## config.mk

```make
export PLATFORM = ihp-sg13g2
export DESIGN_NAME = alu_mul_sequencer
export DESIGN_NICKNAME = d
export VERILOG_FILES = /design/src/rtl/alu_mul_sequencer_pkg.sv /design/src/rtl/alu_mul_sequencer.sv
export SDC_FILE = /design/constraint.sdc
export NUM_CORES = 1
export LEC_CHECK = 0
export ABC_AREA = 1
export BUFFER_PORTS_ARGS = -buffer_cell sg13g2_buf_2
export CORE_ASPECT_RATIO = 1.1
export CORE_MARGIN = 20
export CORE_UTILIZATION = 45
export DETAILED_ROUTE_END_ITERATION = 10
export GPL_ROUTABILITY_DRIVEN = 1
export PLACE_DENSITY = 0.81
export SLEW_MARGIN = 20
export SYNTH_ARGS = -nofsm -noshare
export SYNTH_HDL_FRONTEND = slang
export SYNTH_SLANG_ARGS = --single-unit
```

## constraint.sdc

```tcl
create_clock -name clk -period 2.8 [get_ports clk]
set_input_delay 0.14 -clock clk [delete_from_list [all_inputs] [get_ports clk]]
set_output_delay 0.14 -clock clk [all_outputs]
set_load 0.005 [all_outputs]
```

## src/rtl/alu_mul_sequencer_pkg.sv

```systemverilog
// Shared EXE-stage definitions: ALU command encodings and multiply-sequencer state encoding.
package alu_mul_sequencer_pkg;

  localparam int EXE_WIDTH = 32;
  localparam int EXE_CMD_W = 4;

  localparam logic [EXE_CMD_W-1:0] EXE_CMD_MOV = 4'b0001;
  localparam logic [EXE_CMD_W-1:0] EXE_CMD_MVN = 4'b1001;
  localparam logic [EXE_CMD_W-1:0] EXE_CMD_ADD = 4'b0010;
  localparam logic [EXE_CMD_W-1:0] EXE_CMD_ADC = 4'b0011;
  localparam logic [EXE_CMD_W-1:0] EXE_CMD_SUB = 4'b0100;
  localparam logic [EXE_CMD_W-1:0] EXE_CMD_SBC = 4'b0101;
  localparam logic [EXE_CMD_W-1:0] EXE_CMD_AND = 4'b0110;
  localparam logic [EXE_CMD_W-1:0] EXE_CMD_ORR = 4'b0111;
  localparam logic [EXE_CMD_W-1:0] EXE_CMD_EOR = 4'b1000;

  localparam logic [1:0] MUL_ST_IDLE = 2'd0;
  localparam logic [1:0] MUL_ST_ITER = 2'd1;
  localparam logic [1:0] MUL_ST_DONE = 2'd2;

endpackage

```

## src/rtl/alu_mul_sequencer.sv

```systemverilog
// Iterative MUL/MLA controller: borrows the EXE-stage ALU for one shift-and-add
// step per cycle, stalls the pipeline meanwhile and reports N/Z on completion.
module alu_mul_sequencer
  import alu_mul_sequencer_pkg::*;
#(
  parameter int                 WIDTH   = EXE_WIDTH,
  parameter int                 CMD_W   = EXE_CMD_W,
  parameter logic [CMD_W-1:0]   CMD_ADD = EXE_CMD_ADD
) (
  input  logic             clk,
  input  logic             rst,
  input  logic             start,
  input  logic             acc_en,
  input  logic             set_flags,
  input  logic [WIDTH-1:0] op_a,
  input  logic [WIDTH-1:0] op_b,
  input  logic [WIDTH-1:0] acc,
  input  logic [WIDTH-1:0] exe_val1,
  input  logic [WIDTH-1:0] exe_val2,
  input  logic [CMD_W-1:0] exe_cmd,
  input  logic             exe_c,
  output logic [WIDTH-1:0] alu_val1,
  output logic [WIDTH-1:0] alu_val2,
  output logic [CMD_W-1:0] alu_cmd,
  output logic             alu_c,
  input  logic [WIDTH-1:0] alu_res,
  output logic             busy,
  output logic             done,
  output logic [WIDTH-1:0] result,
  output logic             flag_we,
  output logic             flag_n,
  output logic             flag_z
);

  logic [1:0]       state_q, state_d;
  logic [WIDTH-1:0] sum_q, sum_d;
  logic [WIDTH-1:0] mcand_q, mcand_d;
  logic [WIDTH-1:0] mplier_q, mplier_d;
  logic [WIDTH-1:0] result_q, result_d;
  logic             flag_n_q, flag_n_d;
  logic             flag_z_q, flag_z_d;
  logic [WIDTH-1:0] mplier_shr;

  assign mplier_shr = mplier_q >> 1;

  // Result and flags are captured on the transition into DONE so they come straight from flops.
  always_comb begin
    state_d  = state_q;
    sum_d    = sum_q;
    mcand_d  = mcand_q;
    mplier_d = mplier_q;
    result_d = result_q;
    flag_n_d = flag_n_q;
    flag_z_d = flag_z_q;
    case (state_q)
      MUL_ST_IDLE: begin
        if (start) begin
          sum_d    = acc_en ? acc : '0;
          mcand_d  = op_a;
          mplier_d = op_b;
          if (op_b == '0) begin
            state_d  = MUL_ST_DONE;
            result_d = sum_d;
            flag_n_d = sum_d[WIDTH-1];
            flag_z_d = (sum_d == '0);
          end else begin
            state_d = MUL_ST_ITER;
          end
        end
      end
      MUL_ST_ITER: begin
        sum_d    = alu_res;
        mcand_d  = mcand_q << 1;
        mplier_d = mplier_shr;
        if (mplier_shr == '0) begin
          state_d  = MUL_ST_DONE;
          result_d = alu_res;
          flag_n_d = alu_res[WIDTH-1];
          flag_z_d = (alu_res == '0);
        end
      end
      MUL_ST_DONE: state_d = MUL_ST_IDLE;
      default:     state_d = MUL_ST_IDLE;
    endcase
  end

  always_ff @(posedge clk) begin
    if (rst) begin
      state_q  <= MUL_ST_IDLE;
      sum_q    <= '0;
      mcand_q  <= '0;
      mplier_q <= '0;
      result_q <= '0;
      flag_n_q <= 1'b0;
      flag_z_q <= 1'b0;
    end else begin
      state_q  <= state_d;
      sum_q    <= sum_d;
      mcand_q  <= mcand_d;
      mplier_q <= mplier_d;
      result_q <= result_d;
      flag_n_q <= flag_n_d;
      flag_z_q <= flag_z_d;
    end
  end

  // The sequencer owns the ALU only while iterating; otherwise the normal EXE path drives it.
  always_comb begin
    alu_val1 = exe_val1;
    alu_val2 = exe_val2;
    alu_cmd  = exe_cmd;
    alu_c    = exe_c;
    if (state_q == MUL_ST_ITER) begin
      alu_val1 = sum_q;
      alu_val2 = mplier_q[0] ? mcand_q : '0;
      alu_cmd  = CMD_ADD;
      alu_c    = 1'b0;
    end
  end

  assign busy    = ((state_q == MUL_ST_IDLE) && start) || (state_q == MUL_ST_ITER);
  assign done    = (state_q == MUL_ST_DONE);
  assign flag_we = done && set_flags;
  assign result  = result_q;
  assign flag_n  = flag_n_q;
  assign flag_z  = flag_z_q;

endmodule

```

==> Yosys cells after proc, flatten, opt, wreduce, memory -nomap -nowiden <==
Index checks and enable logic that the tools add are counted.
{ "totals": {"regBits": 132, "latchBits": 0, "output_inout_bits": 106, "memories": 0, "in_bits": 202, "ramBits": 0, "mem_bits_ro": 0} }
{ "classes": {"addsub": 0, "mul": 0, "n_lt_le_gt_ge": 0, "eq_ne": 5, "bitwise": 0, "n_div": 0, "shifts": 0, "muxes": 28, "reduce_logical": 12} }
{ "op_table": {"columns": ["cell", "n"], "rows": [
  ["32-bit 2-to-1 mux", 10],
  ["32-bit one-hot mux with 2 select lines", 4],
  ["32-bit logical NOT", 4],
  ["1-bit 2-to-1 mux", 7],
  ["2-bit 2-to-1 mux", 3],
  ["2-bit inequality test, second input constant", 3],
  ["4-bit 2-to-1 mux", 1],
  ["1-bit one-hot mux with 2 select lines", 2],
  ["2-bit one-hot mux with 2 select lines", 1],
  ["2-bit AND reduction", 2],
  ["4-bit AND reduction", 1],
  ["2-bit by 1-bit equality test with 1-bit output, second input constant", 1],
  ["2-bit equality test, second input constant", 1],
  ["1-bit logical AND", 2],
  ["2-bit logical NOT", 1],
  ["2-bit nonzero test", 1],
  ["1-bit logical OR", 1]
]} }

==> Depth between registers and ports, before layout <==
Gate-level depths: netlist (run 1).
{ "logic_depth": {"depth_word": 5, "depth_mapped": 13, "mapped_depth_nobuf": 11} }

==> Worst setup path after synthesis (run 1) <==
No wires, ideal clock.
{ "synth_path": {"kind": "reg2reg", "from": "reg mplier_q[22]", "to": "reg result_q[26] (netlist: result[26])", "path_stages_with_launch": 14, "path_buffers": 3, "required_time_ps": 2681, "arrival_ps": 933, "period_less_slack_ps": 1052, "path_slack_ps": 1748, "path_cell_list": "dfrbpq_1 -> nor2_2 -> nand2_2 -> nor2_2 -> nand2_2 -> nor2_2 -> nor2b_2 -> nor2b_2 -> buf_8 -> nand2_2 -> buf_8 -> buf_16 -> nand3_1 -> nand2_2"} }
{ "synth_between": {"elab_chain_cells": 3} }
{ "synth_rtl": {"columns": ["element", "line_no", "source"], "rows": [
  ["start: declaration", "alu_mul_sequencer.sv:38", "logic [WIDTH-1:0] mplier_q, mplier_d;"],
  ["start signal: assignment", "alu_mul_sequencer.sv:100", "mplier_q <= mplier_d;"],
  ["32-bit logical NOT", "alu_mul_sequencer.sv:75", "if (mplier_shr == '0) begin"],
  ["2-bit inequality test (no line)", null, null],
  ["4-bit AND reduction (no line)", null, null],
  ["end signal: assignment", "alu_mul_sequencer.sv:101", "result_q <= result_d;"],
  ["end: declaration", "alu_mul_sequencer.sv:39", "logic [WIDTH-1:0] result_q, result_d;"]
]} }
Every way passes these cells.
A chain may end at the register's enable or synchronous reset.

==> Final worst setup path (run 1) <==
{ "layout_path": {"from": "reg state_q[0]", "to": "out alu_val1[10]"} }
{ "layout_between": {"elab_chain_cells": 2} }
{ "layout_rtl": {"columns": ["element", "line_no", "source"], "rows": [
  ["start: declaration", "alu_mul_sequencer.sv:35", "logic [1:0] state_q, state_d;"],
  ["start signal: assignment", "alu_mul_sequencer.sv:97", "state_q <= state_d;"],
  ["2-bit by 1-bit equality test with 1-bit output", "alu_mul_sequencer.sv:113", "if (state_q == MUL_ST_ITER) begin"],
  ["32-bit 2-to-1 mux", "alu_mul_sequencer.sv:113", null],
  ["end: declaration", "alu_mul_sequencer.sv:22", "output logic [WIDTH-1:0] alu_val1,"]
]} }
Every way passes these cells.

==> summary.md, run 1 <==
| Metric | Value |
|---|---|
| Max FO, Critical Path | `8` |
| Leakage component of the power | `about 850 nW` |
| Worst setup startpoint | `state_q[0]$_SDFFE_PP0P_` |
| Vias | `about 9000` |
| Tightest Pin Transition | `0.2086 ns` |
| Horizontal die dimension | `around 210 um` |
| Total congestion overflow after global routing | `0` |
| Buffer count from post-CTS setup fixing | `0` |
| Metal4 WL post-DR | `between 1.5 and 2 mm` |
| Die Y | `~230 um` |
| Endpoint required time on the critical path | `about 2.7 ns` |
| Pins over their fanout limit | `1` |
| Clock transition at the registers of the reported paths | `approximately 0.02 ns` |
| Start point of the worst hold path | `op_a[30]` |
| Total routing resource utilization after global routing | `10.41%` |
| Starting density of the core | `between 40% and 50%` |
| Hold-fix buffers, CTS | `33` |
| Detail-routed net length per standard cell | `between 20 and 25 um` |
| Routability cong. | `between 0.6 and 0.7` |
| Post-synth design cell area | `approximately 15000 sq um` |
| Final Max Tran Viols | `0` |
| Proportion of synthesized chip area in sequential cells | `between 40 and 50%` |
| Num Clock Sinks | `between 100 and 150` |
| Worst slew margin | `91.68%` |
| Vias in the first global route | `8839` |
| Post-cts sizing count | `0` |
| Die area | `between 40000 and 50000 sq um` |
| Routed length on Metal2 | `21.39 mm` |
| Setup repair after global routing missed its margin | `false` |
| CP max-delay cell | `sg13g2_dfrbpq_1` |
| Final Worst Setup Slack | `approximately 0.65 ns` |
| Clock H-tree levels | `5` |
| Cell family contributing the most delay on the critical path | `buffers and inverters` |
| Worst slack at placement | `just over 1 ns` |
| Minimum clock period | `2.149 ns` |
| Maximum number of pins on one net before global-route repair | `17` |
| Worst-skew pair later-pin latency | `roughly 0.36 ns` |
| Mean instance size in the synthesized netlist | `roughly 14 sq um` |
| Startpoint kind of the worst setup timing path | `flop` |
| Worst IR drop on VDD | `7.921 mV` |
| Number of maximum-capacitance violations | `0` |
| Highest Clock Rate | `465.2 MHz` |
| Port-buffer cells | `307` |
| Commonest cells after routing, fill and taps aside | `307 x sg13g2_buf_2, 212 x sg13g2_a21oi_1, 147 x sg13g2_o21ai_1` |
| Post-Syn Instances | `roughly 1100` |
| Area added between synthesis and finish | `38.76%` |
| Net count of the finished layout | `approximately 1800` |
| Root Driver | `sg13g2_buf_8` |
| Number of buffer and inverter instances along the worst setup path | `8` |
| DRC errors left | `0` |
| Cell total after placement | `about 1500` |
| Core area | `31830 sq um` |
| List of cells traversed by the critical path | `inv_2 > nor2_2 > buf_1 > buf_1 > buf_1 > buf_1 > buf_1 > buf_1 > nor2_1 > a21oi_1 > buf_2` |
| Largest buffer count on any clock path | `3` |
| Synth unique cells | `28` |
| Dpl hpwl | `approximately 32 mm` |
| Clock tree from TritonCTS | `built` |
| Number of register bits inferred by synthesis | `131` |
| Startpoint of the lowest-slack register-to-register path | `state_q[0]$_SDFFE_PP0P_` |
| Final count of hold timing violations | `0` |
| Remaining number of nets flagged by the antenna check after routing | `0` |
| Final setup viols | `0` |
| Initial DRC Count | `a little over 500` |
| Number of clock buffers inserted by TritonCTS | `49` |
| Category of the most critical setup path | `reg2out` |
| Finished Layout Cells | `roughly 1600` |
| Final Skew | `0.008628 ns` |
| Antenna violations before repair | `0` |
| Leading cell type in the layout, fill and taps excluded | `sg13g2_buf_2` |
| Most frequent CP cell | `sg13g2_buf_1` |
| Data arrival time of the critical path | `between 2 and 2.5 ns` |
| Run status | `finished, violations left` |
| 1st-pass router iterations | `4` |
| Well tap count | `0` |
| Ports | `a little over 300` |
| Proportion of layout cells with a drive suffix above 1 | `about a quarter` |
| Detailed-route vias per instance | `around 5.4` |
| Share of the clock period used by the worst path | `between 70% and 80%` |
| Wire length of the first global-routing pass | `roughly 58 mm` |
| Number of warnings issued by yosys | `1` |
| Metal3 wire len | `between 15 and 20 mm` |
| Worst min path class | `in2reg` |
| Slowest stage delay, CP | `about 0.2 ns` |
| Violations in the final reports | `fanout limit` |
| Number of placement rows | `a little under 50` |
| Diode insertion count for antenna repair | `0` |
| Wire length reported by the detailed router | `between 30 and 40 mm` |
| Setup total negative slack | `0 ns` |
| Worst setup EP type | `primary output` |
| P per Cell Area | `300.6 nW/um^2` |
[cells in the mapped netlist]
cell / count / share of area (%)
sg13g2_o21ai_1: 147 / 9.1
sg13g2_nand3_1: 38 / 2.3
sg13g2_and2_1: 1 / 0.062
sg13g2_nor2b_2: 2 / 0.17
sg13g2_nor4_1: 1 / 0.074
sg13g2_a22oi_1: 2 / 0.15
sg13g2_tiehi: 1 / 0.049
sg13g2_buf_2: 36 / 2.2
sg13g2_nand3b_1: 1 / 0.086
sg13g2_nor3_1: 6 / 0.37
sg13g2_buf_8: 5 / 0.80
sg13g2_buf_16: 3 / 0.93
sg13g2_nor2_2: 23 / 1.7
sg13g2_nor2_1: 79 / 3.9
sg13g2_nand2b_1: 2 / 0.12
sg13g2_inv_2: 2 / 0.099
sg13g2_a21o_1: 4 / 0.35
sg13g2_or2_1: 1 / 0.062
sg13g2_buf_4: 9 / 0.89
sg13g2_nor2b_1: 69 / 4.3
sg13g2_dfrbpq_1: 131 / 44
sg13g2_buf_1: 38 / 1.9
sg13g2_a21oi_1: 212 / 13
sg13g2_nand2_2: 37 / 2.7
sg13g2_nand2_1: 104 / 5.1
sg13g2_inv_1: 89 / 3.3
sg13g2_inv_4: 1 / 0.074
sg13g2_nand4_1: 32 / 2.4
[worst register-to-register path, stage by stage, from the launching register on]
cell and delay, ns:
sg13g2_dfrbpq_1 0.20, sg13g2_inv_2 0.04, sg13g2_a21oi_1 0.12, sg13g2_buf_1 0.20, sg13g2_buf_1 0.19, sg13g2_buf_1 0.20, sg13g2_buf_1 0.17, sg13g2_buf_1 0.17
sg13g2_buf_1 0.17, sg13g2_o21ai_1 0.08, sg13g2_a21oi_1 0.08
[through the flow]
| stage | hold WS, ns | util [%] | total power [mW] | instance area (sq um) |
|---|---|---|---|---|
| 6_report | 0.02201 | 64.05 | 6.128 | 20380 |
| 5_1_grt | 0.009097 | 64.05 | 6.366 | 20380 |
| 4_1_cts | 0.0003301 | 64.05 | 6.144 | 20380 |
| 3_5_place_dp | 0.2867 | 57.58 | 3.730 | 18330 |
| 3_3_place_gp | 0.2820 | 57.58 | 3.705 | 18330 |
| 2_1_floorplan | 0.2646 | - | 3.394 | 15630 |
[metal layers]
| metal | global-route usage [%] | share of wire, % | up-vias |
|---|---|---|---|
| Metal1 | - | - | 4658 |
| Metal2 | 27.65 | 55 | 3869 |
| Metal5 | 0 | 0 | - |
| Metal4 | 0.6737 | 4.9 | 0 |
| Metal3 | 14.94 | 40 | 265 |
[state kept, by name (all words and copies together), names as in the netlist]
signal / flops
mplier_q: 32
state_q: 2
mcand_q: 32
sum_q: 32
result: 31
flag_n: 1
flag_z: 1
[power breakdown]
part           switching (mW)  internal (mW)
combinational           0.532          0.389
sequential             0.0658           2.77
clock                   0.678           1.69
[area by class of cell]
class,instances,area (sq um)
clock buffer,49,1504
clock inverter,3,16.33
fill,1676,11440
inverter,92,509.8
multi-input combinational,761,6770
sequential,131,6418
tie,131,950.7
timing repair buffer,463,4217
[cells by family after synthesis]
| group | after synthesis | share of synthesized area (%) |
|---|---|---|
| compound gates | 365 | 22.66 |
| other cells | 1 | 0.04940 |
| buf+inv | 183 | 10.19 |
| flops | 131 | 43.68 |
| simple gates | 396 | 23.42 |
[worst paths after layout]
kind	to	slack, ns	cells past startpoint
setup / recovery	alu_val1[10]	0.65	11
hold / removal	mcand_q[30]$_SDFFE_PP0P_	0.02	3
setup reg to reg	mcand_q[15]$_SDFFE_PP0P_	1.05	10
hold reg to reg	sum_q[10]$_SDFFE_PP0P_	0.29	2
No activity file was read; power rests on OpenSTA's default activity.
==> run 2, diff against run 1 <==
Settings changed: ABC_AREA 1 to 0.
Clock period 2.8 ns to 2.25 ns, I/O delays scaled along.
==> summary.md, run 2 <==
| Metric | Value |
|---|---|
| Run status | `finished, violations left` |
| Violations in the final reports | `fanout limit` |
| Largest buffer count on any clock path | `3 (unchanged)` |
| Switching power share of the total | `19.05% (-1.8 points)` |
| Final count of hold timing violations | `0 (unchanged)` |
| Leading cell type in the layout, fill and taps excluded | `sg13g2_buf_2` |
| Port-buffer cells | `307 (unchanged)` |
| Final Max Tran Viols | `0 (unchanged)` |
| Vias | `8240 (-6.3%)` |
| Metal4 WL post-DR | `1.424 mm (-25%)` |
| Worst setup startpoint | `state_q[1]$_SDFFE_PP0P_` |
| Number of register bits inferred by synthesis | `131 (unchanged)` |
| Regs by FF count | `mcand_q x32, mplier_q x32, sum_q x32` |
| Startpoint of the lowest-slack register-to-register path | `state_q[1]$_SDFFE_PP0P_` |
| Remaining number of nets flagged by the antenna check after routing | `0 (unchanged)` |
| Slowest stage delay, CP | `0.21 ns (about the same)` |
| Total routing resource utilization after global routing | `10.76% (+0.35 points)` |
| Routability cong. | `0.5764 (-4.2%)` |
| Mean instance size in the synthesized netlist | `15.41 sq um (+13%)` |
| Worst min path class | `in2reg` |
| Endpoint required time on the critical path | `2.14 ns (-0.52 ns)` |
| Worst slack at placement | `0.6287 ns (-0.3936 ns)` |
| Post-cts sizing count | `0 (unchanged)` |
| Diode insertion count for antenna repair | `0 (unchanged)` |
| Total placed instance area | `18600 sq um (+1.5%)` |
| Main area contributors after synthesis | `sg13g2_dfrbpq_1 43%, sg13g2_mux2_1 11%, sg13g2_nor2_1 9.5%` |
| Number of warnings issued by yosys | `1 (unchanged)` |
| Worst-skew pair later-pin latency | `0.37 ns (about the same)` |
| Worst slew margin | `84.72% (-7.0 points)` |
| Die Y | `230.1 um (+0.24%)` |
| Detail-routed net length per standard cell | `27.16 um (+14%)` |
| Category of the most critical setup path | `reg2out` |
| Horizontal die dimension | `212.8 um (+0.24%)` |
| Well tap count | `0 (unchanged)` |
| Internal Power | `5.854 mW (+21%)` |
| Detailed-route vias per instance | `5.568 (+3.2%)` |
| Antenna violations before repair | `0 (unchanged)` |
| Wire length of the first global-routing pass | `60.03 mm (+2.8%)` |
| Die area | `48950 sq um (+0.48%)` |
| Crit. path cell count | `9 (-2)` |
| Synth unique cells | `29 (+3.6%)` |
| Pins over their fanout limit | `1 (unchanged)` |
| Final design instance area without fill | `20140 sq um (-1.2%)` |
| Clock H-tree levels | `5 (unchanged)` |
| Num Clock Sinks | `131 (unchanged)` |
| Setup total negative slack | `0 ns (unchanged)` |
| Max FO, Critical Path | `8 (unchanged)` |
| Final Worst Setup Slack | `0.2749 ns (-0.3756 ns)` |
| Dpl hpwl | `33.46 mm (+6.0%)` |
| Most used standard cell by instance count after synthesis | `sg13g2_nor2_1` |
| Metal3 wire len | `16.12 mm (+4.5%)` |
| Area added between synthesis and finish | `36.28%` |
| CP max-delay cell | `sg13g2_buf_1` |
| Core area | `31920 sq um (+0.28%)` |
| Proportion of layout cells with a drive suffix above 1 | `29.05% (+3.2 points)` |
| Clock transition at the registers of the reported paths | `0.03 ns (about the same)` |
| Starting density of the core | `46.30% (+0.14 points)` |
| Most frequent CP cell | `sg13g2_buf_1` |
| Share of the clock period used by the worst path | `between 80 and 90%` |
| Critical register-to-register path endpoint | `mplier_q[1]$_SDFFE_PP0P_` |
| Data arrival time of the critical path | `1.86 ns (-0.15 ns)` |
| Commonest cells after routing, fill and taps aside | `310 x sg13g2_buf_2, 194 x sg13g2_nor2_1, 131 x sg13g2_dfrbpq_1, 131 x sg13g2_tiehi, 114 x sg13g2_buf_1` |
| Number of cells on the worst reg-to-reg path | `8 (-2)` |
| Maximum number of pins on one net before global-route repair | `17 (unchanged)` |
| Worst IR drop on VDD | `6.984 mV (-12%)` |
| Sequential fraction of design power | `47.3% (+1.0 points)` |
| Capturing instance or port of the critical path | `alu_val2[9]` |
| Routed length on Metal2 | `22.63 mm (+5.8%)` |
| Commonest cells post-synth | `194 x sg13g2_nor2_1, 131 x sg13g2_dfrbpq_1, 100 x sg13g2_nor3_1` |
| Post-Syn Instances | `959 (-11%)` |
| Cell family contributing the most delay on the critical path | `buffers and inverters` |
| Combinational cell fraction of total power | `11.7% (-3.3 points)` |
| Vias in the first global route | `8477 (-4.1%)` |
| Total congestion overflow after global routing | `0 (unchanged)` |
| P per Cell Area | `359.1 nW/um^2 (+19%)` |
| Clock tree from TritonCTS | `built` |
| Seq. cell area | `6418 sq um (unchanged)` |
| Largest area contributor in the netlist | `sg13g2_dfrbpq_1` |
| DRC errors left | `0 (unchanged)` |
| Switching power total | `1.378 mW (+8.0%)` |
| Tightest Pin Transition | `0.3832 ns (+0.1747 ns)` |
| Leakage component of the power | `871.0 nW (+2.1%)` |
| Proportion of synthesized chip area in sequential cells | `43.43% (-0.26 points)` |
| Number of clock buffers inserted by TritonCTS | `49 (unchanged)` |
| Post-synth top area share | `43.43% (-0.26 points)` |
| Setup repair after global routing missed its margin | `false` |
| Number of buffer and inverter instances along the worst setup path | `6 (-2)` |
| # fillers | `1667 (-0.54%)` |
| Multi-input gate area | `7394 sq um (+9.2%)` |
| Minimum setup slack among reg-to-reg paths | `0.63 ns (-0.42 ns)` |
| Wire length reported by the detailed router | `40.19 mm (+3.8%)` |
| 1st-pass router iterations | `4 (unchanged)` |
| Number of stages on the worst hold path | `4 (+1)` |
| List of cells traversed by the critical path | `nand2b_1 > buf_1 > buf_1 > buf_1 > buf_1 > buf_1 > nand2_1 > o21ai_1 > buf_2` |
| Ports | `308 (unchanged)` |
| Highest Clock Rate | `about 510 MHz` |
| Final setup viols | `0 (unchanged)` |
| Number of maximum-capacitance violations | `0 (unchanged)` |
| Root Driver | `sg13g2_buf_8` |
| Highest metal layer with signal wires | `Metal5` |
| Number of placement rows | `49 (unchanged)` |
| Startpoint kind of the worst setup timing path | `flop` |
| Post-synth design cell area | `14780 sq um (+0.59%)` |
| Final Skew | `0.007104 ns (-0.001524 ns)` |
| Share of power burned in the clock network | `41.0% (+2.3 points)` |
| Predominant post-synthesis flop cell | `sg13g2_dfrbpq_1` |
| Initial DRC Count | `472 (-8.5%)` |
| Net count of the finished layout | `1681 (-8.2%)` |
| Worst setup EP type | `primary output` |
| Minimum clock period | `just under 2 ns` |
[run 2: cell count changes after synthesis, moves of 24 or more]
cell,change
sg13g2_a21oi_1,-179
sg13g2_nor2_1,+115
sg13g2_nor3_1,+94
sg13g2_mux2_1,+93
sg13g2_o21ai_1,-80
sg13g2_nor2b_1,-67
sg13g2_nor3_2,+61
sg13g2_inv_1,-52
sg13g2_nand2_1,-39
sg13g2_nand2_2,-37
sg13g2_buf_1,+28
sg13g2_nand4_1,-25
sg13g2_buf_2,-24
[run 2: layer usage]
metal   global-route usage, %  up-vias
Metal5                      0        -
Metal4                      0        2
Metal1                      -     4302
Metal2                  29.23     3722
Metal3                  15.51      214
[run 2: stage by stage]
stage	hold slack (ns)	utilization, %	power, mW	instances
after floorplan	0.2268	-	3.906	1089
after global placement	0.2929	58.29	4.252	1427
after detailed placement	0.3047	58.29	4.276	1427
after CTS	0.008263	63.10	7.249	1480
after global routing	0.01273	63.10	7.480	1480
final	0.03650	63.10	7.233	1480
[run 2: power by group through the flow]
stage	sequential, mW	clock [mW]	combinational, mW
6_report	3.42	2.97	0.846
5_1_grt	3.43	3.11	0.938
4_1_cts	3.42	2.99	0.840
3_5_place_dp	3.44	0	0.833
3_3_place_gp	3.44	0	0.812
2_1_floorplan	3.41	0	0.496
[run 2: kinds of logic (layout without fill, tap and decap cells)]
group / Yosys count / in the layout / share of synthesized area (%)
AO/OA/AOI/OAI: 105 / 105 / 6.543
buffers and inverters: 123 / 514 / 6.495
flip-flops: 131 / 131 / 43.43
multiplexers: 94 / 94 / 11.55
other: 1 / 131 / 0.04911
AND/OR/NAND/NOR: 505 / 505 / 31.93
[run 2: how the worst min path moves through the flow]
stage	startpoint	endpoint	slack, ns
after global placement	flag_z$_SDFFE_PP0P_	flag_z$_SDFFE_PP0P_	0.29
after floorplan	op_b[31]	mplier_q[31]$_SDFFE_PP0P_	0.23
after detailed placement	sum_q[9]$_SDFFE_PP0P_	sum_q[9]$_SDFFE_PP0P_	0.30
after global routing	op_a[18]	mcand_q[18]$_SDFFE_PP0P_	0.01
final	op_a[11]	mcand_q[11]$_SDFFE_PP0P_	0.04
after CTS	op_a[11]	mcand_q[11]$_SDFFE_PP0P_	0.008
[run 2: worst reg2reg max path, delay by kind of cell (launching register included)]
family                 cells  stage delay [ns]
flip-flops                 1             0.19
buffers and inverters      5             0.87
AO/OA/AOI/OAI              1             0.17
AND/OR/NAND/NOR            2             0.22
[run 2: final cells by class]
cell class / count / share of cell area [%]
clock buffers: 49 / 7.468
repair buffers: 425 / 18.15
tie cells: 131 / 4.721
clock inverters: 3 / 0.08108
flip-flops and latches: 131 / 31.86
inverters: 37 / 1.000
multi-input cells: 704 / 36.71
[run 2: repair_timing]
| action | CTS | global route |
|---|---|---|
| hold buffers | 1 | 0 |
| hold endpoints to repair | 1 | 0 |
| setup buffers | 0 | 0 |
| setup endpoints to repair | 0 | 0 |
==> run 3, diff against run 2 <==
==> constraint.sdc (replaced) <==
create_clock -name clk -period 2.25 [get_ports clk]
set_input_delay 0.1125 -clock clk [delete_from_list [all_inputs] [get_ports clk]]
set_output_delay 0.1125 -clock clk [all_outputs]
set_load 0.05 [all_outputs]
==> summary.md, run 3 (synthesis results as in run 2) <==
| Metric | Value |
|---|---|
| Vias | `8420 (+2.2%)` |
| Number of maximum-capacitance violations | `0 (unchanged)` |
| Switching power total | `1.575 mW (+14%)` |
| Setup total negative slack | `0 ns (unchanged)` |
| Start point of the worst hold path | `op_a[0]` |
| Setup repair after global routing missed its margin | `false` |
| DRC errors left | `0 (unchanged)` |
| Port-buffer cells | `307 (unchanged)` |
| Pins over their fanout limit | `1 (unchanged)` |
| Number of placement rows | `49 (unchanged)` |
| Dpl hpwl | `33.68 mm (+0.65%)` |
| Commonest cells after routing, fill and taps aside | `311 x sg13g2_buf_2, 194 x sg13g2_nor2_1, 131 x sg13g2_dfrbpq_1, 131 x sg13g2_tiehi, 116 x sg13g2_buf_1` |
| Final setup viols | `0 (unchanged)` |
| Detail-routed net length per standard cell | `27.46 um (+1.1%)` |
| Clock transition at the registers of the reported paths | `0.02 ns (about the same)` |
| Highest Clock Rate | `521.3 MHz (+3.0%)` |
| Routability cong. | `0.5723 (-0.71%)` |
| Finished Layout Cells | `1485 (+0.34%)` |
| Ports | `308 (unchanged)` |
| Number of cells on the worst reg-to-reg path | `6 (-2)` |
| Capture endpoint of the worst hold path | `mcand_q[0]$_SDFFE_PP0P_` |
| Tightest Pin Transition | `0.3730 ns (-0.01024 ns)` |
| Final design utilization | `63.27% (+0.17 points)` |
| Starting density of the core | `46.30% (unchanged)` |
| Leakage component of the power | `854.3 nW (-1.9%)` |
| Area added between synthesis and finish | `36.65%` |
| Startpoint kind of the worst setup timing path | `flop` |
| Buffer count from post-CTS setup fixing | `0 (unchanged)` |
| Net count of the finished layout | `1686 (+0.30%)` |
| P per Cell Area | `368.3 nW/um^2 (+2.6%)` |
| Minimum setup slack among reg-to-reg paths | `0.59 ns (-0.04 ns)` |
| Detailed-route vias per instance | `5.670 (+1.8%)` |
| Power after layout | `7.438 mW (+2.8%)` |
| Antenna violations before repair | `0 (unchanged)` |
| Endpoint required time on the critical path | `2.14 ns (about the same)` |
| Total congestion overflow after global routing | `0 (unchanged)` |
| Die Y | `230.1 um (unchanged)` |
| Startpoint of the lowest-slack register-to-register path | `mplier_q[18]$_SDFFE_PP0P_` |
| Proportion of layout cells with a drive suffix above 1 | `29.09% (+0.037 points)` |
| Metal3 wire len | `16.13 mm (about the same)` |
| Max FO, Critical Path | `8 (unchanged)` |
| Worst IR drop on VDD | `6.201 mV (-11%)` |
| Vias in the first global route | `8457 (-0.24%)` |
| Share of power burned in the clock network | `40.0% (-1.0 points)` |
| Remaining number of nets flagged by the antenna check after routing | `0 (unchanged)` |
| Final Skew | `0.01138 ns (+0.004279 ns)` |
| Share of the clock period used by the worst path | `85.26% (-2.5 points)` |
| 1st-pass router iterations | `5 (+1)` |
| Final count of hold timing violations | `0 (unchanged)` |
| Clock H-tree levels | `5 (unchanged)` |
| Number of clock buffers inserted by TritonCTS | `49 (unchanged)` |
| Violations in the final reports | `fanout limit` |
| Regs by FF count | `mcand_q x32, mplier_q x32, sum_q x32` |
| Diode insertion count for antenna repair | `0 (unchanged)` |
| Worst min path class | `in2reg` |
| Num Clock Sinks | `131 (unchanged)` |
| Total routing resource utilization after global routing | `10.93% (+0.17 points)` |
| Metal4 WL post-DR | `1.842 mm (+29%)` |
| Root Driver | `sg13g2_buf_8` |
| Number of stages on the worst hold path | `5 (+1)` |
| Maximum number of pins on one net before global-route repair | `17 (unchanged)` |
| Cell total after placement | `1431 (+0.28%)` |
| Horizontal die dimension | `212.8 um (unchanged)` |
| Data arrival time of the critical path | `1.81 ns (-0.05 ns)` |
| Well tap count | `0 (unchanged)` |
| Minimum clock period | `1.918 ns (-0.05681 ns)` |
| Final Max Tran Viols | `0 (unchanged)` |
| Core area | `31920 sq um (unchanged)` |
| Initial DRC Count | `541 (+15%)` |
| Category of the most critical setup path | `reg2out` |
| Critical register-to-register path endpoint | `result[2]$_SDFFE_PP0P_` |
| Combinational cell fraction of total power | `14.0% (+2.3 points)` |
| Run status | `finished, violations left` |
| Final design instance area without fill | `20190 sq um (+0.27%)` |
| Wire length of the first global-routing pass | `60.64 mm (+1.0%)` |
| Total placed instance area | `18640 sq um (+0.20%)` |
| Wire length reported by the detailed router | `40.78 mm (+1.5%)` |
| Clock tree from TritonCTS | `built` |
| Die area | `48950 sq um (unchanged)` |
| Routed length on Metal2 | `22.79 mm (+0.70%)` |
| Leading cell type in the layout, fill and taps excluded | `sg13g2_buf_2` |
| Sequential fraction of design power | `46.0% (-1.3 points)` |
| Worst-skew pair later-pin latency | `0.37 ns (about the same)` |
| Internal Power | `5.863 mW (+0.15%)` |
| Switching power share of the total | `21.17% (+2.1 points)` |
| Worst setup EP type | `primary output` |
| Worst slew margin | `85.12% (+0.41 points)` |
| Largest buffer count on any clock path | `3 (unchanged)` |
==> run 3: changes by cell type in the layout (fill, tap and decap cells not counted), sizes merged <==
cell,previous run,this run
buf,473,477
dlygate4sd3,1,2
==> run 3: worst max-delay path: stages (launching register included) <==
cell	delay, ns
sg13g2_dfrbpq_1	0.20
sg13g2_nand2b_1	0.16
sg13g2_buf_2	0.14
sg13g2_buf_4	0.13
sg13g2_buf_2	0.14
sg13g2_buf_1	0.17
sg13g2_buf_1	0.18
sg13g2_nand2_1	0.09
sg13g2_o21ai_1	0.05
sg13g2_buf_2	0.17
==> run 3: timing repair <==
item / in CTS / in global routing
hold buffers: 2 / 0
hold endpoints to repair: 4 / 0
resized for setup: 0 / 0
==> run 3: worst max path at each step <==
stage                                    startpoint                      end  slack [ns]  cells past startpoint
after floorplan             state_q[0]$_SDFFE_PP0P_             alu_val2[10]        1.00                      6
after global placement    mplier_q[18]$_SDFFE_PP0P_  result[12]$_SDFFE_PP0P_        0.65                      6
after detailed placement  mplier_q[24]$_SDFFE_PP0P_   result[7]$_SDFFE_PP0P_        0.60                      6
after CTS                   state_q[1]$_SDFFE_PP0P_             alu_val2[21]        0.31                      9
after global routing        state_q[1]$_SDFFE_PP0P_             alu_val2[21]        0.18                      9
final                       state_q[1]$_SDFFE_PP0P_             alu_val2[21]        0.33                      9
==> run 3: area by class of cell <==
cell class                 count  area (sq um)
fill                        1733         11720
timing repair buffer         430          3710
inverter                      37         201.4
clock inverter                 3         16.33
multi-input combinational    704          7394
tie                          131         950.7
clock buffer                  49          1504
sequential                   131          6418
==> run 3: through the flow <==
stage / hold WS [ns] / setup WS [ns]
6_report: 0.02894 / 0.3318
5_1_grt: 0.008913 / 0.1846
4_1_cts: 0.005018 / 0.3139
3_5_place_dp: 0.3067 / 0.5998
3_3_place_gp: 0.2995 / 0.6525
2_1_floorplan: 0.2268 / 1.002
==> run 3: metal layers <==
layer,vias up,GRT usage [%],share of wire (%)
Metal4,3,0.2491,4.5
Metal3,277,15.24,40
Metal1,4325,-,-
Metal2,3815,30.09,56
Metal5,-,0,0.032
==> run 3: power groups by stage <==
stage                     Clock [mW]  Sequential (mW)  Combinational [mW]
final                           2.98             3.42                1.04
after floorplan                    0             3.41               0.681
after detailed placement           0             3.44                1.02
after CTS                       3.00             3.42                1.03
after global placement             0             3.44                1.00
after global routing            3.13             3.43                1.13
